**src/rtl/clint_mmap.sv**
```systemverilog
// ============================================================================
//  clint_mmap : memory-mapped core-local interruptor with a prescaled 64-bit
//  mtime and per-hart mtimecmp/msip. Option: CLINT_MMAP_SNAPSHOT_EN (tear-free hi read).
//  Revision  : 1.0
// ============================================================================
`default_nettype none

module clint_mmap #(
  parameter int HARTS = 1,
  parameter int DIV_W = 8
) (
  input  logic             clk,
  input  logic             reset,
  input  logic             re,
  input  logic             we,
  input  logic [31:2]      addr,
  input  logic [31:0]      wd,
  output logic [31:0]      rd,
  output logic [63:0]      mtime,
  output logic [HARTS-1:0] mtip,
  output logic [HARTS-1:0] msip
);

  localparam logic [7:0] C_MTIME_LO = 8'h00;
  localparam logic [7:0] C_MTIME_HI = 8'h01;
  localparam logic [7:0] C_CTRL     = 8'h02;
  localparam logic [7:0] C_MSIP     = 8'h03;
  localparam int         C_CMP_BASE = 64;

  logic [7:0]       w_word;
  logic             w_addr_unused;
  logic             w_wr_lo, w_wr_hi, w_wr_ctrl, w_wr_msip;
  logic [31:0]      w_rdata;
  logic [31:0]      w_ctrl;

  logic [63:0]      mtime_q, mtime_d;
  logic [DIV_W-1:0] pre_q, pre_d;
  logic             en_q;
  logic [DIV_W-1:0] div_q;
  logic [HARTS-1:0] msip_q;
  logic [HARTS-1:0] mtip_q;
  logic [31:0]      rd_q;
  logic [63:0]      cmp_q [HARTS];

  assign w_word        = addr[9:2];
  assign w_addr_unused = ^addr[31:10];

  assign w_wr_lo   = we && (w_word == C_MTIME_LO);
  assign w_wr_hi   = we && (w_word == C_MTIME_HI);
  assign w_wr_ctrl = we && (w_word == C_CTRL);
  assign w_wr_msip = we && (w_word == C_MSIP);

  always_comb begin
    w_ctrl              = '0;
    w_ctrl[0]           = en_q;
    w_ctrl[8 +: DIV_W]  = div_q;
  end

  // A write to either half wins over the prescaled increment in that cycle.
  always_comb begin
    mtime_d = mtime_q;
    pre_d   = pre_q;
    if (en_q) begin
      if (pre_q == div_q) begin
        mtime_d = mtime_q + 64'd1;
        pre_d   = '0;
      end else begin
        pre_d = pre_q + 1'b1;
      end
    end
    if (w_wr_lo) begin
      mtime_d = {mtime_q[63:32], wd};
      pre_d   = '0;
    end
    if (w_wr_hi) begin
      mtime_d = {wd, mtime_q[31:0]};
      pre_d   = '0;
    end
    if (w_wr_ctrl) begin
      pre_d = '0;
    end
  end

`ifdef CLINT_MMAP_SNAPSHOT_EN
  logic [31:0] shadow_q;

  always_ff @(posedge clk) begin
    if (!reset) begin
      shadow_q <= '0;
    end else if (re && (w_word == C_MTIME_LO)) begin
      shadow_q <= mtime_q[63:32];
    end
  end
`endif

  always_comb begin
    w_rdata = '0;
    case (w_word)
      C_MTIME_LO: w_rdata = mtime_q[31:0];
`ifdef CLINT_MMAP_SNAPSHOT_EN
      C_MTIME_HI: w_rdata = shadow_q;
`else
      C_MTIME_HI: w_rdata = mtime_q[63:32];
`endif
      C_CTRL:     w_rdata = w_ctrl;
      C_MSIP:     w_rdata[HARTS-1:0] = msip_q;
      default:    ;
    endcase
    for (int h = 0; h < HARTS; h++) begin
      if (w_word == 8'(C_CMP_BASE + 2 * h)) w_rdata = cmp_q[h][31:0];
      if (w_word == 8'(C_CMP_BASE + 2 * h + 1)) w_rdata = cmp_q[h][63:32];
    end
  end

  always_ff @(posedge clk) begin
    if (!reset) begin
      mtime_q <= '0;
      pre_q   <= '0;
      en_q    <= 1'b1;
      div_q   <= '0;
      msip_q  <= '0;
      rd_q    <= '0;
    end else begin
      mtime_q <= mtime_d;
      pre_q   <= pre_d;
      if (w_wr_ctrl) begin
        en_q  <= wd[0];
        div_q <= wd[8 +: DIV_W];
      end
      if (w_wr_msip) begin
        msip_q <= wd[HARTS-1:0];
      end
      if (re) begin
        rd_q <= w_rdata;
      end
    end
  end

  // mtip compares the values held before this edge, hence its one-cycle lag.
  always_ff @(posedge clk) begin
    for (int h = 0; h < HARTS; h++) begin
      if (!reset) begin
        cmp_q[h]  <= '1;
        mtip_q[h] <= 1'b0;
      end else begin
        if (we && (w_word == 8'(C_CMP_BASE + 2 * h))) cmp_q[h][31:0] <= wd;
        if (we && (w_word == 8'(C_CMP_BASE + 2 * h + 1))) cmp_q[h][63:32] <= wd;
        mtip_q[h] <= (mtime_q >= cmp_q[h]);
      end
    end
  end

  assign rd    = rd_q;
  assign mtime = mtime_q;
  assign mtip  = mtip_q;
  assign msip  = msip_q;

endmodule

`default_nettype wire

```
**config.mk**
```make
export PLATFORM = asap7
export DESIGN_NAME = clint_mmap
export DESIGN_NICKNAME = d
export VERILOG_FILES = /design/src/rtl/clint_mmap.sv
export SDC_FILE = /design/constraint.sdc
export NUM_CORES = 1
export LEC_CHECK = 0
export BUFFER_PORTS_ARGS = -buffer_cell BUFx2_ASAP7_75t_R
export CORE_MARGIN = 1.2
export CORE_UTILIZATION = 47
export CORNER = TC
export CTS_CLUSTER_DIAMETER = 30
export CTS_CLUSTER_SIZE = 8
export DETAILED_ROUTE_END_ITERATION = 16
export GPL_TIMING_DRIVEN = 0
export PLACE_DENSITY = 0.75
export SETUP_SLACK_MARGIN = 15.0
export SLEW_MARGIN = 40
export SYNTH_ARGS = -nofsm -noshare
export SYNTH_HDL_FRONTEND = slang
export SYNTH_SLANG_ARGS = --single-unit
export TNS_END_PERCENT = 20
```
**constraint.sdc**
```tcl
# times in ps, capacitances in fF
create_clock -name clk -period 530 [get_ports clk]
set_input_delay 26.5 -clock clk [delete_from_list [all_inputs] [get_ports clk]]
set_output_delay 26.5 -clock clk [all_outputs]
set_load 0.5 [all_outputs]
```
# Yosys cells after proc, flatten, opt, wreduce, memory -nomap -nowiden
# Memories as Yosys holds them, arrays and structs flattened.
# Index checks and enable logic that the tools add are counted.
dict set report totals {
  word_cells 57
  output_inout_bits 98
  ramBits 64
  reg_bits 115
  memories 1
}
dict set report op_classes {
  n_bitwise 2
  n_addsub 2
  n_eq_ne 7
  reduce_logical 16
  magnitude_cmp 1
  n_mux 20
}
# memory depth word_bits rd rd_clocked_by_memory_dff wr line_no
set mem_list {}
lappend mem_list {cmp_q 1 64 1 0 1 43} ;# logic [63:0] cmp_q [HARTS];
# operator n
set op_table {}
lappend op_table {{2-to-1 mux 64 bit} 6}
lappend op_table {{OR reduction 64 bit} 2}
lappend op_table {{one-hot mux 31 bit (3 select lines)} 1}
lappend op_table {{adder 64 x 1 -> 64 bit, second input constant} 1}
lappend op_table {{>= comparator 64 bit} 1}
lappend op_table {{2-to-1 mux 32 bit} 2}
lappend op_table {{equality test 8 x 2 -> 1 bit, second input constant} 2}
lappend op_table {{equality test 8 x 7 -> 1 bit, second input constant} 2}
lappend op_table {{adder 8 x 1 -> 8 bit, second input constant} 1}
lappend op_table {{equality test 8 x 1 -> 1 bit, second input constant} 1}
lappend op_table {{equality test 8 bit} 1}
lappend op_table {{zero test 8 bit} 1}
lappend op_table {{2-to-1 mux 8 bit} 1}
lappend op_table {{nonzero test 2 bit} 4}
lappend op_table {{2-to-1 mux 1 bit} 7}
lappend op_table {{logical AND 1 bit} 6}
lappend op_table {{AND reduction 3 bit} 2}
lappend op_table {{2-to-1 mux 2 bit} 2}
lappend op_table {{one-hot mux 1 bit (4 select lines)} 1}
lappend op_table {{OR reduction 4 bit} 1}
lappend op_table {{!= test 2 x 1 -> 1 bit, second input constant} 1}
lappend op_table {{NOT 1 bit} 2}

# Logic depth before layout (Yosys ltp)
# Gate-level depths: netlist of run 1.
dict set report depth {
  word_depth 8
  depth_mapped 10
}

# Worst setup path after synthesis of run 1
# OpenSTA, ideal clock, no wires.
dict set report synth_path {
  kind {flip-flop to flip-flop}
  start {register mtime_q[1], in the netlist mtime[1]}
  end {register mtime_q[57], in the netlist mtime[57]}
  t_arrival_ps 411.6
  stages_incl_launch_ff 10
  setup_ps 20.3
  n_path_buf 1
  required_time_ps 509.7
  path_slack_ps 98.0
  synth_period_minus_slack_ps 432.0
  cell_sequence {DFFHQNx1 > OR3x2 > OR3x2 > OR5x1 > BUFx6f > OR3x2 > OR3x1 > OR5x1 > NAND2x1 > AO32x2}
}
dict set report synth_via {
  elab_chain_len 5
}
# element line_no
set synth_lines {}
lappend synth_lines {{start, declared} 36} ;# logic [63:0] mtime_q, mtime_d;
lappend synth_lines {{start signal, assigned} 124} ;# mtime_q <= mtime_d;
lappend synth_lines {{adder 64 x 1 -> 64 bit} 65} ;# mtime_d = mtime_q + 64'd1;
lappend synth_lines {{2-to-1 mux 64 bit} 64} ;# if (pre_q == div_q) begin
lappend synth_lines {{2-to-1 mux 64 bit} 63} ;# if (en_q) begin
lappend synth_lines {{2-to-1 mux 64 bit} 71} ;# if (w_wr_lo) begin
lappend synth_lines {{2-to-1 mux 64 bit} 75} ;# if (w_wr_hi) begin
# No other way between the ends. The select of a mux whose other input is x is not followed.
# A chain may end at the register's enable or synchronous reset.

# Final worst setup path of run 1
# Same ends and word-level chain as after synthesis.

==> reports/qor.txt, run 1 <==
outcome -> finished clean
final cell count without fillers -> 1807
Hold Crit Depth -> 5
count of mapped cells out of synthesis -> 1423
critical-path cell list -> OR3x2, OR3x2, OR5x1, BUFx6f, OR3x2, OR3x1, OR5x1, NAND2x1, AO32x2
chip height -> 21.5 um
busiest metal layer after global routing -> M2
CTS tree -> built
fraction of layout instances using a drive strength above 1 -> 0.419
M4 wire length -> 935 um
count of different cell masters after synthesis -> 37
Worst-Margin Slew -> 86.6 ps
total internal power -> 687 uW
vias per cell -> 8.52
largest net degree at the start of global routing -> 17
net count of the mapped netlist -> 1489
fraction of post-synthesis cell area in the top cell type by area -> 0.305
cell area power density -> 4550 mW/mm2
M4 demand-to-capacity share in global routing -> 0.0536
Detailed Route Iter0 Violations -> 406
Top FF cell, synth -> DFFHQNx1_ASAP7_75t_R
GPL Wtd Cong -> 0.666
cell taking the most area after synthesis -> DFFHQNx1_ASAP7_75t_R
final worst-path cycle share -> 0.893
DRC violations left -> 0
clock transition at the registers of the reported paths -> 20 ps
NetSw -> 211 uW
Clk Latency, worst-skew pair -> 91 ps
area overhead of the layout relative to synthesis -> 15.4%
max cap viols -> 0
CP endpoint kind -> flip-flop
startpoint of the tightest hold check path -> wd[30]
CTS H-tree lvls -> 4
worst endpoint data arrival time -> 549 ps
kind of launch point of the worst setup path -> flip-flop
total of endpoints with negative setup slack in the final report -> 0
relative slew slack -> 0.729
Post-Route Utilization -> 0.550
data required time of the critical path -> 606 ps
number of buffer cells added on primary ports -> 139
Routed wire per std cell -> 3.03 um
die area -> 461 um2
xor and xnor fraction of the mapped netlist area -> 0.0637
number of sinks handled by clock tree synthesis -> 179
clock tree root driver cell -> BUFx4_ASAP7_75t_R
maximum vdd ir drop -> 2.01 mV
area fraction in compound gates after synthesis -> 0.288
flop and latch count out of synthesis -> 179
cell with the most instances after synthesis -> INVx1_ASAP7_75t_R
overall track demand over capacity in global routing -> 0.139
Setup TNS Final -> 0 ps
slack of the worst reg-to-reg path -> 57 ps
post-synthesis sequential area ratio -> 0.305
top post-synthesis cells by area -> DFFHQNx1_ASAP7_75t_R, XNOR2x2_ASAP7_75t_R, OA211x2_ASAP7_75t_R, NAND2x1_ASAP7_75t_R, BUFx2_ASAP7_75t_R
length of the first detailed-routing pass in iterations -> 4
relative contribution of sequential cells to total power -> 0.454
Worst Hold Path EP -> cmp_q[0][62]
unrepaired setup endpoints after global routing -> false
GR M2 Demand/Resource -> 0.320
cell with the biggest individual delay on the critical path -> DFFHQNx1_ASAP7_75t_R
vias in the first global route -> 13100
Top Ports -> 164
Critical Setup Path Class -> flip-flop to flip-flop
worst hold path type -> primary input to flip-flop
global-route wire length before repair -> 7.83 mm
Comb power frac -> 0.080
number of buffer and inverter instances along the worst setup path -> 1
critical path's top delay family -> simple AND/OR/NAND/NOR gates
area occupied by multi-input gates -> 102 um2
Leakage Power -> 210 nW
biggest cell delay along the critical path -> 74 ps
fin crit period -> 473 ps
placed wire-length estimate -> 4.15 mm
top cell types by occurrence after synthesis -> INVx1_ASAP7_75t_R, DFFHQNx1_ASAP7_75t_R, BUFx2_ASAP7_75t_R, NAND2x1_ASAP7_75t_R, AO21x1_ASAP7_75t_R
M2 Routed Length -> 1.81 mm
adder and majority gate portion of the synthesized area -> 0.00767
number of nets with antenna violations after detailed routing -> 0
crit-path most repeated cell -> OR3x2_ASAP7_75t_R
number of warning messages in the yosys log -> 1
f_max -> 2110 MHz
die boundary width -> 21.5 um
routing usage on M3 -> 0.275
remaining global-route overflow -> 0
clock tree skew after final layout -> 7.82 ps
starting density of the core -> 0.476
Post-CTS Setup Repair Bufs -> 0
fillcell total -> 1924
standard cell core area -> 359 um2
Routed M3 length -> 2.55 mm
synthesized area per cell -> 0.120 um2
worst r2r dst -> mtime[57]
max-slew violations -> 0
final number of hold-violating endpoints -> 0
number of cell rows -> 70
final net count -> 1720
post-synth design cell area -> 171 um2
Async SR Flop Fraction -> 0
switching share of power -> 0.235
area of all sequential standard cells -> 52.2 um2
total instance count after detailed placement -> 1702
number of buffers created by CTS -> 17
routed vias -> 15400
Critical R2R Launch -> mtime[1]
largest fanout on the critical path -> 8
reg2reg path depth -> 9
combinational family with the most area after synthesis -> compound AO/OA/AOI/OAI gates
clock network fraction of design power -> 0.465
total detailed-routing wirelength -> 5.47 mm
total inserted antenna cells -> 0
largest buffer count on any clock path -> 2
area share of and/or/nand/nor cells after synthesis -> 0.235
## cells by family after synthesis
| family | after synthesis |
|---|---|
| buf+inv | 304 |
| flops | 179 |
| compound gates | 421 |
| xor+xnor | 68 |
| simple gates | 441 |
| fa+ha+maj | 10 |
## worst min-delay path, cell delays in order
cell and delay [ps]:
BUFx2_ASAP7_75t_R 15, BUFx2_ASAP7_75t_R 23, NAND2x1_ASAP7_75t_R 13, OA211x2_ASAP7_75t_R 23
INVx1_ASAP7_75t_R 7
## layout by cell type (no fill, tap or decap), types with 31 or more instances in the layout
cell type and n:
BUFx2_ASAP7_75t_R 334, INVx1_ASAP7_75t_R 180, DFFHQNx1_ASAP7_75t_R 179, NAND2x1_ASAP7_75t_R 104, AO21x1_ASAP7_75t_R 90, OA211x2_ASAP7_75t_R 85, AND3x1_ASAP7_75t_R 67, OR3x1_ASAP7_75t_R 67
OA21x2_ASAP7_75t_R 64, XNOR2x2_ASAP7_75t_R 63, OAI22x1_ASAP7_75t_R 57, AND2x2_ASAP7_75t_R 48, OR2x2_ASAP7_75t_R 42, OR4x1_ASAP7_75t_R 41, AO22x1_ASAP7_75t_R 31
## timing repair
item	4_1_cts	5_1_grt
hold buffers	71	2
endpoints found under the hold margin	123	2
gates resized for setup	0	0
## layer usage
layer,share of wire,vias up
M2,0.33,8171
M1,-,5457
M6,0.0024,0
M7,0,-
M3,0.47,1548
M4,0.17,204
M5,0.030,14
## layout make-up
type / instances / area share
multi-input cells: 940 / 0.515
flip-flops and latches: 179 / 0.264
repair buffers: 212 / 0.0782
plain buffers: 124 / 0.0469
inverters: 180 / 0.0399
clock buffers: 27 / 0.0315
well taps: 140 / 0.0207
clock inverters: 5 / 0.00325
## sequential cells by signal, summed over array words and instances (netlist names)
register / cells
cmp_q: 64
div_q: 8
en_q: 1
msip: 1
mtime: 64
mtip: 1
pre_q: 8
rd: 32
## worst max path at each step
stage,from,endpoint,depth (start not counted)
global placement,mtime[0],mtime[57],9
finish,mtime[1],mtime[57],9
floorplan,mtime[1],mtime[57],9
detailed placement,mtime[1],mtime[57],9
global route,mtime[0],mtime[57],9
CTS,mtime[1],mtime[57],9
## power by group through the flow
stage                     clock [mW]  combinational [mW]  sequential [mW]
after floorplan                    0              0.0347            0.422
after global placement             0              0.0609            0.423
after detailed placement           0              0.0613            0.423
after CTS                      0.415              0.0711            0.409
after global routing           0.428              0.0747            0.408
final                          0.418              0.0723            0.408
## through the flow
stage | hold WS, ps | instance area (um2) | setup WS [ps] | power, mW
detailed placement | 63.7 | 185 | 67.5 | 0.484
CTS | 0.166 | 197 | 67.8 | 0.895
floorplan | 36.9 | 171 | 98.0 | 0.457
global route | 0.279 | 198 | 50.9 | 0.910
finish | 3.17 | 198 | 56.6 | 0.898
global placement | 63.4 | 185 | 67.5 | 0.483
(Power assumes the default switching activity.)
==> run 2: changes to the inputs <==
--- a/config.mk
+++ b/config.mk
@@ -5,10 +5,12 @@
 export SDC_FILE = /design/constraint.sdc
 export NUM_CORES = 1
 export LEC_CHECK = 0
+export ABC_AREA = 1
 export BUFFER_PORTS_ARGS = -buffer_cell BUFx2_ASAP7_75t_R
 export CORE_MARGIN = 1.2
 export CORE_UTILIZATION = 47
 export CORNER = TC
+export CTS_BUF_LIST = BUFx8_ASAP7_75t_R
 export CTS_CLUSTER_DIAMETER = 30
 export CTS_CLUSTER_SIZE = 8
 export DETAILED_ROUTE_END_ITERATION = 16
==> run 2 against run 1 <==
Net effect: clock skew fell by 2.0 ps; combinational power grew 98%; critical path depth is the same; routed wire length up 9.2%; sequential cell count is the same; final cell count grew 14%; via count rose by 5.8%; clock-buffer cell count fell by 10; core utilization is 1.9 points lower.
==> reports/qor.txt, run 2 <==
largest fanout on the critical path -> 5 (-3)
overall track demand over capacity in global routing -> 0.133 (-0.00628)
number of gates resized after CTS -> 0 (unchanged)
unrepaired setup endpoints after global routing -> false
max cap viols -> 0 (unchanged)
fin crit period -> 359 ps (-114 ps)
relative slew slack -> 0.648 (-0.0811)
cell area after placement -> 214 um2 (+15%)
outcome -> finished clean
worst hold path type -> primary input to flip-flop
# hold bufs at CTS -> 11 (-85%)
routed vias -> 16300 (+5.8%)
final setup margin -> 171 ps (+114 ps)
global-route wire length before repair -> 8.55 mm (+9.2%)
number of buffer cells added on primary ports -> 138 (-0.72%)
clock tree skew after final layout -> 5.85 ps (-1.97 ps)
standard cell core area -> 416 um2 (+16%)
fraction of post-synthesis cell area in the top cell type by area -> 0.262 (-0.0431)
total non-filler cell area in the finished layout -> 221 um2 (+12%)
data required time of the critical path -> 584 ps (-22 ps)
placed wire-length estimate -> 4.90 mm (+18%)
number of cell rows -> 75 (+7.1%)
Routed wire per std cell -> 2.89 um (-4.5%)
commonest non-fill, non-tap cells in the layout -> BUFx2_ASAP7_75t_R, INVx1_ASAP7_75t_R, NAND2x1_ASAP7_75t_R
post-synth design cell area -> 199 um2 (+16%)
remaining global-route overflow -> 0 (unchanged)
cell area power density -> 4000 mW/mm2 (-12%)
Leakage Power -> 203 nW (-3.0%)
Clk Latency, worst-skew pair -> 70 ps (-22 ps)
total of endpoints with negative setup slack in the final report -> 0 (unchanged)
final net count -> 1970 (+15%)
CP endpoint kind -> flip-flop
cell with the most instances after synthesis -> INVx1_ASAP7_75t_R
clock tree root driver cell -> BUFx8_ASAP7_75t_R
top cell types by occurrence after synthesis -> INVx1_ASAP7_75t_R, NAND2x1_ASAP7_75t_R, NOR2x1_ASAP7_75t_R, DFFHQNx1_ASAP7_75t_R, AO21x1_ASAP7_75t_R
biggest cell delay along the critical path -> 76 ps (+2 ps)
Top Ports -> 164 (unchanged)
net count of the mapped netlist -> 1799 (+21%)
critical-path cell list -> NOR2x1, NAND2x1, NOR2x1, NAND2x1, NOR2x1, NAND2x1, OA21x2, NAND3x1, AOI21x1
Worst-Margin Slew -> 112 ps (+25.9 ps)
post-synthesis sequential area ratio -> 0.262 (-0.0431)
CTS tree -> built
Setup TNS Final -> 0 ps (unchanged)
final worst-path cycle share -> 0.678 (-0.215)
die area -> 529 um2 (+15%)
f_max -> 2780 MHz (+32%)
count of different cell masters after synthesis -> 40 (+8.1%)
die boundary width -> 23.0 um (+7.0%)
Post-CTS Setup Repair Bufs -> 0 (unchanged)
fraction of layout instances using a drive strength above 1 -> 0.308 (-0.111)
largest buffer count on any clock path -> 2 (unchanged)
synthesized area per cell -> 0.115 um2 (-4.4%)
CTS H-tree lvls -> 4 (unchanged)
number of sinks handled by clock tree synthesis -> 179 (unchanged)
cell taking the most area after synthesis -> DFFHQNx1_ASAP7_75t_R
length of the first detailed-routing pass in iterations -> 4 (unchanged)
vias in the first global route -> 14400 (+9.8%)
critical path's top delay family -> simple AND/OR/NAND/NOR gates
largest net degree at the start of global routing -> 19 (+2)
Async SR Flop Fraction -> 0 (unchanged)
fillcell total -> 2223 (+16%)
count of mapped cells out of synthesis -> 1733 (+22%)
DRC violations left -> 0 (unchanged)
worst endpoint data arrival time -> 414 ps (-136 ps)
total inserted antenna cells -> 0 (unchanged)
number of buffers created by CTS -> 17 (unchanged)
flop and latch count out of synthesis -> 179 (unchanged)
final number of hold-violating endpoints -> 0 (unchanged)
top post-synthesis cells by area -> DFFHQNx1_ASAP7_75t_R, NAND2x1_ASAP7_75t_R, NOR2x1_ASAP7_75t_R, AO21x1_ASAP7_75t_R, AOI21x1_ASAP7_75t_R
slack of the worst reg-to-reg path -> 171 ps (+114 ps)
kind of launch point of the worst setup path -> flip-flop
number of buffer and inverter instances along the worst setup path -> 0 (-1)
GPL Wtd Cong -> 0.629 (-5.6%)
area overhead of the layout relative to synthesis -> 10.7%
Top FF cell, synth -> DFFHQNx1_ASAP7_75t_R
number of nets with antenna violations after detailed routing -> 0 (unchanged)
total detailed-routing wirelength -> 5.98 mm (+9.2%)
vias per cell -> 7.88 (-7.5%)
max-slew violations -> 0 (unchanged)
Critical Setup Path Class -> flip-flop to flip-flop
number of warning messages in the yosys log -> 1 (unchanged)
most frequent standard cell in the layout excluding fill and tap cells -> BUFx2_ASAP7_75t_R
maximum vdd ir drop -> 1.80 mV (-10%)
starting density of the core -> 0.480 (+0.00330)
clock transition at the registers of the reported paths -> 21 ps (+2 ps)
cell with the biggest individual delay on the critical path -> DFFHQNx1_ASAP7_75t_R
chip height -> 23.0 um (+7.0%)
Detailed Route Iter0 Violations -> 282 (-31%)
pre-CTS setup slack -> 181 ps (+113 ps)
run 2: changes by cell type after synthesis, moves of 76 or more:
cell	previous run	this run
AO21x1_ASAP7_75t_R	90	173
OA211x2_ASAP7_75t_R	85	2
OAI21x1_ASAP7_75t_R	21	97
NOR2x1_ASAP7_75t_R	29	186
AOI21x1_ASAP7_75t_R	15	105
NAND2x1_ASAP7_75t_R	104	214
run 2: area by class of cell:
cell class / instances / area [um2] / area share
clock buffers: 17 / 2.97 / 0.0135
clock inverters: 15 / 2.80 / 0.0127
well taps: 150 / 4.37 / 0.0198
flip-flops and latches: 179 / 52.2 / 0.237
repair buffers: 152 / 11.1 / 0.0502
plain buffers: 121 / 9.52 / 0.0432
inverters: 250 / 11.1 / 0.0505
multi-input cells: 1183 / 126 / 0.573
run 2: per-stage QoR:
| stage | hold slack [ps] | total power, mW | util | cells |
|---|---|---|---|---|
| 2_1_floorplan | 34.2 | 0.548 | - | 1733 |
| 3_3_place_gp | 51.2 | 0.582 | 0.514 | 2021 |
| 3_5_place_dp | 51.7 | 0.584 | 0.514 | 2021 |
| 4_1_cts | 0.399 | 0.880 | 0.530 | 2064 |
| 5_1_grt | -0.404 | 0.900 | 0.531 | 2067 |
| 6_report | 2.24 | 0.883 | 0.531 | 2067 |
run 2: cell families after synthesis:
family / after synthesis / share of synthesized area
and+or+nand+nor: 545 / 0.269
DFF: 179 / 0.262
xor gates and xnor gates: 70 / 0.0563
AOI/OAI and AO/OA: 539 / 0.290
buffers and inverters: 371 / 0.104
adders and majority gates: 29 / 0.0191
run 2: worst paths after layout:
kind,start,end,depth (start not counted)
max,mtime[9],mtime[63],9
min,wd[25],cmp_q[0][25],4
max reg2reg,mtime[9],mtime[63],9
min reg2reg,cmp_q[0][17],cmp_q[0][17],1
run 2: layer usage:
| metal | share of wire | track usage | up-vias | wire length [um] |
|---|---|---|---|---|
| M1 | - | - | 5926 | - |
| M2 | 0.32 | 0.291 | 8853 | 1940 |
| M3 | 0.50 | 0.282 | 1293 | 2990 |
| M4 | 0.14 | 0.0386 | 210 | 842 |
| M5 | 0.035 | 0.0326 | 4 | 207 |
| M6 | 0.00067 | 0 | 0 | 4 |
| M7 | 0 | 0 | - | 0 |
run 2: power by group:
part	leakage [nW]	internal (mW)	switching [mW]	total, mW
clock network	6.27	0.129	0.181	0.311
logic	157	0.0621	0.0808	0.143
registers	39.9	0.413	0.0163	0.429
run 2: worst register-to-register path: stages, from the launching register on:
cell	delay [ps]
DFFHQNx1_ASAP7_75t_R	76
NOR2x1_ASAP7_75t_R	41
NAND2x1_ASAP7_75t_R	33
NOR2x1_ASAP7_75t_R	25
NAND2x1_ASAP7_75t_R	29
NOR2x1_ASAP7_75t_R	43
NAND2x1_ASAP7_75t_R	41
OA21x2_ASAP7_75t_R	33
NAND3x1_ASAP7_75t_R	11
AOI21x1_ASAP7_75t_R	13
==> run 3: changes to the inputs <==
==> constraint.sdc (replaced) <==
# times in ps, capacitances in fF
create_clock -name clk -period 360 [get_ports clk]
set_input_delay 18 -clock clk [delete_from_list [all_inputs] [get_ports clk]]
set_output_delay 18 -clock clk [all_outputs]
set_load 0.5 [all_outputs]
==> run 3 against run 2 <==
Net effect: sequential power grew 47%; global-route usage rose by 0.065 points; die area stayed put; routed wire length increased by 0.15%; sequential share of layout area fell by 0.22 points; non-clock buffer count increased by 26; worst hold slack got worse by 0.34 ps; setup slack worse by 150 ps; sequential cell count unchanged; clock-buffer cell count is the same; design area up 0.93%; clock power rose by 47%; critical endpoint is now mtime[41]; highest routed layer unchanged.
==> reports/qor.txt, run 3 (synthesis gave the netlist of run 2 again) <==
commonest non-fill, non-tap cells in the layout -> BUFx2_ASAP7_75t_R, INVx1_ASAP7_75t_R, NAND2x1_ASAP7_75t_R
Detailed Route Iter0 Violations -> 271 (-3.9%)
routed vias -> 16400 (+0.46%)
maximum vdd ir drop -> 2.65 mV (+47%)
cell area after placement -> 214 um2 (unchanged)
M4 wire length -> 877 um (+4.2%)
final worst-path cycle share -> 0.932 (+0.254)
Leakage Power -> 205 nW (+0.95%)
vias per cell -> 7.82 (-0.79%)
total instance count after detailed placement -> 2021 (unchanged)
global-route wire length before repair -> 8.60 mm (+0.61%)
clock transition at the registers of the reported paths -> 22 ps (about the same)
unrepaired setup endpoints after global routing -> false
vias in the first global route -> 14600 (+1.1%)
Clk Latency, worst-skew pair -> 70 ps (about the same)
clock tree skew after final layout -> 6.01 ps (+0.158 ps)
data required time of the critical path -> 414 ps (-171 ps)
number of buffers created by CTS -> 17 (unchanged)
number of sinks handled by clock tree synthesis -> 179 (unchanged)
relative contribution of sequential cells to total power -> 0.484 (-0.002)
total of endpoints with negative setup slack in the final report -> 0 (unchanged)
fillcell total -> 2227 (+0.18%)
CTS H-tree lvls -> 4 (unchanged)
M2 Routed Length -> 1.91 mm (-1.5%)
overall track demand over capacity in global routing -> 0.134 (+0.000653)
Comb power frac -> 0.166 (+0.004)
total inserted antenna cells -> 0 (unchanged)
area of all sequential standard cells -> 52.2 um2 (unchanged)
largest net degree at the start of global routing -> 19 (unchanged)
f_max -> 2980 MHz (+7.1%)
switching share of power -> 0.315 (about the same)
relative slew slack -> 0.655 (+0.00668)
GPL Wtd Cong -> 0.629 (unchanged)
Setup TNS Final -> 0 ps (unchanged)
placed wire-length estimate -> 4.90 mm (unchanged)
fin crit period -> 336 ps (-23.9 ps)
largest buffer count on any clock path -> 2 (unchanged)
CTS tree -> built
cell area power density -> 5860 mW/mm2 (+46%)
die area -> 529 um2 (unchanged)
outcome -> finished clean
clock tree root driver cell -> BUFx8_ASAP7_75t_R
worst endpoint data arrival time -> 389 ps (-24 ps)
number of nets with antenna violations after detailed routing -> 0 (unchanged)
Critical Setup Path Class -> flip-flop to flip-flop
max-slew violations -> 0 (unchanged)
total internal power -> 894 uW (+48%)
fraction of layout instances using a drive strength above 1 -> 0.319 (+0.0103)
most frequent standard cell in the layout excluding fill and tap cells -> BUFx2_ASAP7_75t_R
die boundary width -> 23.0 um (unchanged)
largest fanout on the critical path -> 5 (unchanged)
final number of hold-violating endpoints -> 0 (unchanged)
Worst-Margin Slew -> 110 ps (-2.14 ps)
area occupied by multi-input gates -> 127 um2 (about the same)
number of cell rows -> 75 (unchanged)
standard cell core area -> 416 um2 (unchanged)
NetSw -> 411 uW (+48%)
worst hold path type -> primary input to flip-flop
remaining global-route overflow -> 0 (unchanged)
starting density of the core -> 0.480 (unchanged)
max cap viols -> 0 (unchanged)
final cell count without fillers -> 2093 (+1.3%)
final net count -> 1996 (+1.3%)
Routed wire per std cell -> 2.86 um (-1.1%)
total detailed-routing wirelength -> 5.99 mm (+0.15%)
DRC violations left -> 0 (unchanged)
chip height -> 23.0 um (unchanged)
area overhead of the layout relative to synthesis -> 11.7%
clock network fraction of design power -> 0.350 (-0.002)
number of buffer cells added on primary ports -> 138 (unchanged)
Routed M3 length -> 2.99 mm (-0.10%)
length of the first detailed-routing pass in iterations -> 5 (+1)
Top Ports -> 164 (unchanged)
total non-filler cell area in the finished layout -> 223 um2 (+0.93%)
CP endpoint kind -> flip-flop
kind of launch point of the worst setup path -> flip-flop
## run 3: repair_timing
action,CTS,global route
setup buffers,0,2
resized for setup,1,1
endpoints found under the setup margin,1,5
hold buffers,37,1
hold endpoints to repair,82,1
## run 3: worst paths after layout
check | startpoint | endpoint | slack (ps) | cells after the start
max | mtime[9] | mtime[41] | 24 | 10
min reg2reg | cmp_q[0][17] | cmp_q[0][17] | 52 | 1
max reg2reg | mtime[9] | mtime[41] | 24 | 10
min | wd[15] | mtime[15] | 2 | 4
## run 3: stage by stage
stage	utilization	worst slack (ps)	power (mW)	hold WS (ps)
final	0.536	24.5	1.31	1.90
after global routing	0.536	16.7	1.33	0.581
after CTS	0.535	22.0	1.30	0.799
after detailed placement	0.514	10.9	0.860	51.7
after global placement	0.514	14.5	0.857	51.2
after floorplan	-	60.9	0.806	25.7
## run 3: area by class of cell
class	instances	share of cell area
plain buffers	121	0.0428
clock inverters	15	0.0126
multi-input cells	1183	0.569
clock buffers	17	0.0134
inverters	250	0.0500
repair buffers	178	0.0584
well taps	150	0.0197
flip-flops and latches	179	0.234
## run 3: power groups by stage
stage	clock network, mW	logic, mW	registers [mW]
after global routing	0.474	0.224	0.633
after global placement	0	0.204	0.654
after CTS	0.455	0.213	0.632
after floorplan	0	0.155	0.651
after detailed placement	0	0.205	0.655
final	0.458	0.216	0.632
## run 3: worst max-delay path, cell delays in order (launching register included)
cell	delay [ps]
DFFHQNx1_ASAP7_75t_R	80
NOR2x2_ASAP7_75t_R	31
NAND2x1_ASAP7_75t_R	27
NOR2x1_ASAP7_75t_R	27
NAND2x2_ASAP7_75t_R	27
NOR2x2_ASAP7_75t_R	28
NAND2x1_ASAP7_75t_R	37
OAI21x1_ASAP7_75t_R	18
AOI21x1_ASAP7_75t_R	15
NAND2x1_ASAP7_75t_R	13
AOI21x1_ASAP7_75t_R	13
## run 3: metal layers
| layer | vias to the layer above | global-route usage | share of wire |
|---|---|---|---|
| M7 | - | 0 | 0 |
| M4 | 214 | 0.0385 | 0.15 |
| M6 | 0 | 0 | 0.0023 |
| M1 | 5978 | - | - |
| M5 | 8 | 0.0325 | 0.034 |
| M2 | 8806 | 0.292 | 0.32 |
| M3 | 1355 | 0.284 | 0.50 |
